File: src/rtl/cam_capture.sv
// Camera byte-stream capture: syncs pclk/href/vref/d into clk, keeps Y of YUV422, downsamples into an OUT_W x OUT_H buffer.
// Optional macro CAM_DOUBLE_BUF_EN: front/back banks swapped at frame end so reads only see complete frames.
module cam_capture #(
  parameter int unsigned IMG_W    = 640,
  parameter int unsigned IMG_H    = 480,
  parameter int unsigned OUT_W    = 15,
  parameter int unsigned OUT_H    = 15,
  parameter int unsigned XCLK_DIV = 2
) (
  input  logic       clk,
  input  logic       reset_b,
  input  logic       pclk,
  input  logic       href,
  input  logic       vref,
  input  logic [7:0] d,
  output logic       xclk,
  input  logic [3:0] rd_x,
  input  logic [3:0] rd_y,
  output logic [7:0] rd_pixel,
  output logic       frame_done,
  output logic [9:0] frame_lines
);

  localparam int unsigned STEP_X = IMG_W / OUT_W;
  localparam int unsigned STEP_Y = IMG_H / OUT_H;
  localparam int unsigned CELLS  = OUT_W * OUT_H;
  localparam int unsigned XS_W   = $clog2(STEP_X + 1);
  localparam int unsigned YS_W   = $clog2(STEP_Y + 1);
  localparam int unsigned XI_W   = $clog2(OUT_W + 1);
  localparam int unsigned YI_W   = $clog2(OUT_H + 1);
  localparam int unsigned PIX_W  = $clog2(IMG_W + 1);
  localparam int unsigned LINE_W = 10;
  localparam int unsigned XD_W   = $clog2(XCLK_DIV + 1);
`ifdef CAM_DOUBLE_BUF_EN
  localparam int unsigned NBANK  = 2;
`else
  localparam int unsigned NBANK  = 1;
`endif
  localparam int unsigned MEM_AW = $clog2(NBANK * CELLS);

  typedef enum logic [1:0] {S_IDLE, S_VSYNC, S_FRAME} state_t;

  // Free-running camera master clock
  logic [XD_W-1:0] xdiv;
  always_ff @(posedge clk or negedge reset_b) begin
    if (!reset_b) begin
      xdiv <= '0;
      xclk <= 1'b0;
    end else if (xdiv == XD_W'(XCLK_DIV - 1)) begin
      xdiv <= '0;
      xclk <= ~xclk;
    end else begin
      xdiv <= xdiv + XD_W'(1);
    end
  end

  // Two-stage synchronizers, edge history, then one registered event stage
  logic [1:0] pclk_s, href_s, vref_s;
  logic [7:0] d_s1, d_s2;
  logic       pclk_q, href_q, vref_q;
  logic       strobe_q, hrise_q, hfall_q, vrise_q, vfall_q, hlvl_q;
  logic [7:0] byte_q;

  always_ff @(posedge clk or negedge reset_b) begin
    if (!reset_b) begin
      pclk_s   <= '0;
      href_s   <= '0;
      vref_s   <= '0;
      d_s1     <= '0;
      d_s2     <= '0;
      pclk_q   <= 1'b0;
      href_q   <= 1'b0;
      vref_q   <= 1'b0;
      strobe_q <= 1'b0;
      hrise_q  <= 1'b0;
      hfall_q  <= 1'b0;
      vrise_q  <= 1'b0;
      vfall_q  <= 1'b0;
      hlvl_q   <= 1'b0;
      byte_q   <= '0;
    end else begin
      pclk_s   <= {pclk_s[0], pclk};
      href_s   <= {href_s[0], href};
      vref_s   <= {vref_s[0], vref};
      d_s1     <= d;
      d_s2     <= d_s1;
      pclk_q   <= pclk_s[1];
      href_q   <= href_s[1];
      vref_q   <= vref_s[1];
      strobe_q <= pclk_s[1] & ~pclk_q;
      hrise_q  <= href_s[1] & ~href_q;
      hfall_q  <= ~href_s[1] & href_q;
      vrise_q  <= vref_s[1] & ~vref_q;
      vfall_q  <= ~vref_s[1] & vref_q;
      hlvl_q   <= href_s[1];
      byte_q   <= d_s2;
    end
  end

  state_t state, next_state;
  logic   frame_start_c, frame_end_c;

  always_ff @(posedge clk or negedge reset_b) begin
    if (!reset_b) state <= S_IDLE;
    else          state <= next_state;
  end

  always_comb begin
    next_state    = state;
    frame_start_c = 1'b0;
    frame_end_c   = 1'b0;
    case (state)
      S_IDLE:  if (vrise_q) next_state = S_VSYNC;
      S_VSYNC: if (vfall_q) begin
        next_state    = S_FRAME;
        frame_start_c = 1'b1;
      end
      S_FRAME: if (vrise_q) begin
        next_state  = S_VSYNC;
        frame_end_c = 1'b1;
      end
      default: next_state = S_IDLE;
    endcase
  end

  logic              phase;
  logic [PIX_W-1:0]  pix_cnt;
  logic [XS_W-1:0]   xsub;
  logic [XI_W-1:0]   xi;
  logic [LINE_W-1:0] line_cnt;
  logic [YS_W-1:0]   ysub;
  logic [YI_W-1:0]   yi;
  logic              wr_bank_c, rd_bank_c;

  logic              v_evt_c, hrise_c, in_frame_c, eff_phase_c, y_byte_c, line_end_c, wr_en_c;
  logic [MEM_AW-1:0] wr_idx_c;

  // Byte/line decode; a vref edge masks any href edge in the same cycle
  always_comb begin
    v_evt_c     = vrise_q | vfall_q;
    hrise_c     = hrise_q & ~v_evt_c;
    in_frame_c  = (state == S_FRAME) && !v_evt_c;
    eff_phase_c = hrise_c ? 1'b0 : phase;
    y_byte_c    = in_frame_c && strobe_q && hlvl_q && !eff_phase_c;
    line_end_c  = in_frame_c && hfall_q;
    wr_en_c     = y_byte_c && (32'(pix_cnt) < IMG_W) && (xsub == '0) && (ysub == '0)
                  && (32'(xi) < OUT_W) && (32'(yi) < OUT_H) && (32'(line_cnt) < IMG_H);
    wr_idx_c    = MEM_AW'(wr_bank_c) * MEM_AW'(CELLS) + MEM_AW'(xi) * MEM_AW'(OUT_H) + MEM_AW'(yi);
  end

  always_ff @(posedge clk or negedge reset_b) begin
    if (!reset_b) begin
      phase    <= 1'b0;
      pix_cnt  <= '0;
      xsub     <= '0;
      xi       <= '0;
      line_cnt <= '0;
      ysub     <= '0;
      yi       <= '0;
    end else begin
      phase <= (strobe_q && hlvl_q) ? ~eff_phase_c : eff_phase_c;

      if (frame_start_c || hrise_c || line_end_c) begin
        pix_cnt <= '0;
        xsub    <= '0;
        xi      <= '0;
      end else if (y_byte_c && (32'(pix_cnt) < IMG_W)) begin
        pix_cnt <= pix_cnt + PIX_W'(1);
        if (32'(xsub) == STEP_X - 1) begin
          xsub <= '0;
          if (32'(xi) < OUT_W) xi <= xi + XI_W'(1);
        end else begin
          xsub <= xsub + XS_W'(1);
        end
      end

      if (frame_start_c) begin
        line_cnt <= '0;
        ysub     <= '0;
        yi       <= '0;
      end else if (line_end_c) begin
        if (line_cnt != '1) line_cnt <= line_cnt + LINE_W'(1);
        if (32'(ysub) == STEP_Y - 1) begin
          ysub <= '0;
          if (32'(yi) < OUT_H) yi <= yi + YI_W'(1);
        end else begin
          ysub <= ysub + YS_W'(1);
        end
      end
    end
  end

  always_ff @(posedge clk or negedge reset_b) begin
    if (!reset_b) begin
      frame_done  <= 1'b0;
      frame_lines <= '0;
    end else begin
      frame_done <= frame_end_c;
      if (frame_end_c) frame_lines <= line_cnt;
    end
  end

`ifdef CAM_DOUBLE_BUF_EN
  logic front;
  always_ff @(posedge clk or negedge reset_b) begin
    if (!reset_b)         front <= 1'b0;
    else if (frame_end_c) front <= ~front;
  end
  assign wr_bank_c = ~front;
  assign rd_bank_c = front;
`else
  assign wr_bank_c = 1'b0;
  assign rd_bank_c = 1'b0;
`endif

  logic [7:0] mem [NBANK*CELLS];

  always_ff @(posedge clk or negedge reset_b) begin
    if (!reset_b) begin
      for (int i = 0; i < int'(NBANK * CELLS); i++) mem[MEM_AW'(i)] <= 8'h00;
    end else if (wr_en_c) begin
      mem[wr_idx_c] <= byte_q;
    end
  end

  // Combinational display read port
  logic              rd_ok_c;
  logic [MEM_AW-1:0] rd_idx_c;
  assign rd_ok_c  = (32'(rd_x) < OUT_W) && (32'(rd_y) < OUT_H);
  assign rd_idx_c = rd_ok_c ? (MEM_AW'(rd_bank_c) * MEM_AW'(CELLS) + MEM_AW'(rd_x) * MEM_AW'(OUT_H)
                               + MEM_AW'(rd_y)) : '0;
  assign rd_pixel = rd_ok_c ? mem[rd_idx_c] : 8'hFF;

endmodule

File: config.mk
export PLATFORM = asap7
export DESIGN_NAME = cam_capture
export DESIGN_NICKNAME = d
export VERILOG_FILES = /design/src/rtl/cam_capture.sv
export SDC_FILE = /design/constraint.sdc
export NUM_CORES = 2
export LEC_CHECK = 0
export BUFFER_PORTS_ARGS = -buffer_cell BUFx2_ASAP7_75t_R
export CELL_PAD_IN_SITES_DETAIL_PLACEMENT = 1
export CELL_PAD_IN_SITES_GLOBAL_PLACEMENT = 1
export CORE_UTILIZATION = 44
export CORNER = TC
export DETAILED_ROUTE_END_ITERATION = 6
export GPL_TIMING_DRIVEN = 0
export PLACE_DENSITY_LB_ADDON = 0.1
export SYNTH_ARGS = -nofsm -noshare
export SYNTH_HDL_FRONTEND = slang
export SYNTH_SLANG_ARGS = --single-unit
File: constraint.sdc
# times in ps, capacitances in fF
create_clock -name clk -period 1930 [get_ports clk]
set_clock_uncertainty 5 [all_clocks]
set_input_delay 96.5 -clock clk [delete_from_list [all_inputs] [get_ports clk]]
set_output_delay 96.5 -clock clk [all_outputs]
set_load 0.5 [all_outputs]
==> flow_metrics.tcl <==
set metrics [dict create \
    hpwlAfterDp_um 51200 \
    cts_tree "built" \
    min-delay-path-class "in2reg" \
    power.internal_uw 1780 \
    worst_slew_margin_rel 0.0909 \
    switchingPower_uw 915 \
    synth_area_per_cell_sq_um 0.147 \
    post_synth_fa_ha_maj_area_fraction 0.00112 \
    synth_comb_area_leader "compound AO/OA/AOI/OAI gates" \
    setup_repair_after_global_routing_missed_its_margin "no" \
    combinationalPowerShare 0.247 \
    switching_share 0.339 \
    hold-worst-slack_ps 28.1 \
    total_wire_length_um 66900 \
    num-nets-final 11580 \
    synth.yosys.seq_area_share 0.433 \
    cp.required_ps 1829 \
    die_height_um 60.5 \
    synth-xor-area-share 0.00441 \
    port_buffers 37 \
    m3_routed_wl_um 30600 \
    core_area_sq_mm 0.00340 \
    critPathKind "in2out" \
    clock_sinks 1895 \
    post_cts.repair.setup_buffers 0 \
    synthSimpleGateAreaFrac 0.159 \
    h_tree_level_count 3 \
    grt_use_total 0.209 \
    kind_of_end_point_of_the_critical_path "primary output" \
    timing.fmax_mhz 985 \
    detail_route.first_pass.iterations 6 \
    start_util 0.442 \
    layout_commonest_cell "AOI21x1_ASAP7_75t_R" \
    compound_gate_portion_of_the_synthesized_area 0.339 \
    path_max_fanout 10 \
    ys_dominant_reg_cell "DFFASRHQNx1_ASAP7_75t_R" \
    power.share.sequential 0.323 \
    synth_cell_types 50 \
    clock_power_share 0.430 \
    final_layout_size_suffix_gt1_frac 0.311 \
    startpoint_type "input port" \
    power_uw 2700 \
    max_cap_viols 0 \
    grt_pass1_wl_um 86500 \
    syn_to_final_growth_pct 9.58 \
    clock_tree.root_cell "BUFx16f_ASAP7_75t_R" \
    run_status "complete, no violations" \
    worstMarginPinSlew_ps 291 \
    pre_cts_ws_ps 925 \
    average_via_count_per_standard_cell 10.3 \
    grt_start_max_net_pins 92 \
    wl_m2_um 19900 \
    report.final.setup_viol 0 \
    die_w_um 60.5 \
    power.static_leakage_uw 1.38 \
    gp_congestion 0.688 \
    number_of_storage_elements_in_the_synthesis_netlist 1895 \
    data_arrival_time_at_the_worst_slack_endpoint_ps 914 \
    min_period_ps 1015 \
    die_area_sq_mm 0.00365 \
    clock_path_buffers 4 \
    clkTransAtPathRegs_ps 17 \
    power_per_cell_area_mw_per_mm2 1640 \
    yosys_warnings 2 \
    ys_async_sr_fraction 0.591 \
    floorplan.io_pins 41 \
    detail_route.iter0.violations 3154 \
    grt_overflow 0 \
    postSynthCellCount 10219 \
    post-route-drc-count 0 \
    postLayoutCellArea_sq_mm 0.00165 \
    first_global_vias 104723 \
    timing.final.max_slew_violations 0 \
    final-hold-violation-count 0 \
    rows 216 \
    postLayoutSetupSlackWorst_ps 915 \
    antenna_violating_nets_post_route 0 \
    most_frequent_cells_in_the_layout "AOI21x1_ASAP7_75t_R (1,933), OA21x2_ASAP7_75t_R (1,330), BUFx2_ASAP7_75t_R (1,237), DFFASRHQNx1_ASAP7_75t_R (1,119), TIEHIx1_ASAP7_75t_R (1,119)" \
    routed-wl-m4_um 11300 \
    worst_ir_drop_vdd_mv 1.19 \
    insertion_delay_ps 135 \
    placement.cell_area_sq_mm 0.00158 \
    antenna_cells 0 \
    detail_route.wl_per_cell_um 5.44 \
    period_share 0.526 \
    cts_buffers 114 \
    num_vias 126585 \
    syn-cell-area_sq_mm 0.00150 \
]
==> flip-flops by register name, summed over array words and instances (netlist names), 2 cells and up <==
| name | flops |
|---|---|
| line_cnt | 10 |
| vref_s | 2 |
| d_s1 | 8 |
| d_s2 | 8 |
| xsub | 6 |
| pix_cnt | 10 |
| yi | 4 |
| mem | 1800 |
| xi | 4 |
| xdiv | 2 |
| ysub | 6 |
| href_s | 2 |
| byte_q | 8 |
| state | 2 |
| pclk_s | 2 |
| frame_lines | 10 |
==> power by group through the flow <==
stage          logic (uW)  registers [uW]  clock network, uW
6_report              666             871               1160
5_1_grt               666             870               1190
4_1_cts               641             873               1150
3_5_place_dp          638             897                  0
3_3_place_gp          631             899                  0
2_1_floorplan         417             896                  0
==> through the flow <==
| step | utilization | TNS (ps) | instances |
|---|---|---|---|
| floorplan | - | 0 | 11337 |
| global placement | 0.462 | -1023690 | 12024 |
| detailed placement | 0.464 | 0 | 12038 |
| CTS | 0.484 | 0 | 12296 |
| global route | 0.484 | 0 | 12296 |
| finish | 0.484 | 0 | 12296 |
==> cell type report <==
type,count,area [sq um]
plain buffers,1236,92.4
clock buffers,168,59.6
clock inverters,40,3.94
fillers,20944,1760
inverters,78,3.43
multi-input cells,7009,757
flip-flops and latches,1895,650
well taps,650,19.0
tie cells,1119,48.9
repair buffers,101,12.6
==> per-layer routing <==
layer  GRT usage  vias up  part of all wire
M7       0.00333        -            0.0020
M6       0.00674       23            0.0046
M5        0.0889      131             0.070
M4         0.125     1746              0.17
M3         0.404    12086              0.46
M2         0.413    73516              0.30
M1             -    39083                 -
==> kinds of logic after synthesis <==
kind of cell | after synthesis
xor gates and xnor gates | 41
adders and majority gates | 10
AOI/OAI and AO/OA | 4396
and+or+nand+nor | 2562
other | 1
DFF | 1895
buffers and inverters | 1314
==> worst max-delay path, cell delays in order <==
cell and delay, ps:
BUFx2_ASAP7_75t_R 24, BUFx2_ASAP7_75t_R 36, INVx1_ASAP7_75t_R 24, AND2x2_ASAP7_75t_R 30
OA21x2_ASAP7_75t_R 26, FAx1_ASAP7_75t_R 21, INVx1_ASAP7_75t_R 19, FAx1_ASAP7_75t_R 34
FAx1_ASAP7_75t_R 147, NAND2x1_ASAP7_75t_R 102, NOR2x1_ASAP7_75t_R 90, BUFx2_ASAP7_75t_R 65
AO33x2_ASAP7_75t_R 55, OR3x1_ASAP7_75t_R 42, OA211x2_ASAP7_75t_R 54, BUFx2_ASAP7_75t_R 26
==> synthesized netlist by cell type, types with 2 or more instances <==
master                      n  area [sq um]
DFFASRHQNx1_ASAP7_75t_R  1119           424
MAJx2_ASAP7_75t_R           5         0.656
OAI21x1_ASAP7_75t_R        20          2.33
BUFx3_ASAP7_75t_R          79          6.91
AOI211x1_ASAP7_75t_R      298          52.1
AO31x2_ASAP7_75t_R          7          1.63
AO33x2_ASAP7_75t_R         32          4.67
AO22x1_ASAP7_75t_R          6         0.787
OR3x1_ASAP7_75t_R         336          29.4
AO21x1_ASAP7_75t_R        367          32.1
AND2x4_ASAP7_75t_R          2         0.292
XNOR2x1_ASAP7_75t_R         4         0.700
INVx1_ASAP7_75t_R          77          3.37
AO32x1_ASAP7_75t_R         10          1.17
AND3x1_ASAP7_75t_R        726          63.5
AND2x2_ASAP7_75t_R        360          31.5
AO211x2_ASAP7_75t_R         2         0.467
OA211x2_ASAP7_75t_R       154          18.0
OR2x2_ASAP7_75t_R          87          7.61
NOR3x1_ASAP7_75t_R          5         0.802
OA22x2_ASAP7_75t_R         30          4.37
NOR2x2_ASAP7_75t_R         25          3.65
BUFx6f_ASAP7_75t_R         12          1.75
DFFHQNx1_ASAP7_75t_R      776           226
AOI221x1_ASAP7_75t_R        5          1.02
FAx1_ASAP7_75t_R            5          1.02
OR5x1_ASAP7_75t_R          11          1.28
XOR2x2_ASAP7_75t_R         18          2.89
BUFx2_ASAP7_75t_R        1143          83.3
NAND3x1_ASAP7_75t_R         3         0.481
NAND2x1_ASAP7_75t_R        75          6.56
AND4x1_ASAP7_75t_R        656          67.0
AOI22x1_ASAP7_75t_R        75          10.9
OA21x2_ASAP7_75t_R       1330           136
OR4x1_ASAP7_75t_R          78          7.96
OAI22x1_ASAP7_75t_R         3         0.437
AOI21x1_ASAP7_75t_R      1933           225
XNOR2x2_ASAP7_75t_R        19          3.05
AO221x1_ASAP7_75t_R       120          17.5
AND5x1_ASAP7_75t_R         64          7.46
NOR2x1_ASAP7_75t_R        133          11.6
==> final timing paths <==
check | start | to | slack, ps | depth (start not counted)
worst max-delay path | rd_x[1] | rd_pixel[7] | 915 | 16
worst min register to register | pclk_s[0] | pclk_s[1] | 36 | 1
worst max register to register | xi[2] | mem[234] | 1009 | 14
max in group asynchronous | reset_b | mem[1765] | 1373 | 9
worst min-delay path | pclk | pclk_s[0] | 28 | 5
min in group asynchronous | reset_b | d_s1[0] | 32 | 5
==> timing repair <==
item,4_1_cts,5_1_grt
gates resized for setup,0,0
hold buffers,50,0
hold endpoints to repair,63,0
Note: power is estimated with default switching activity, not from simulation.
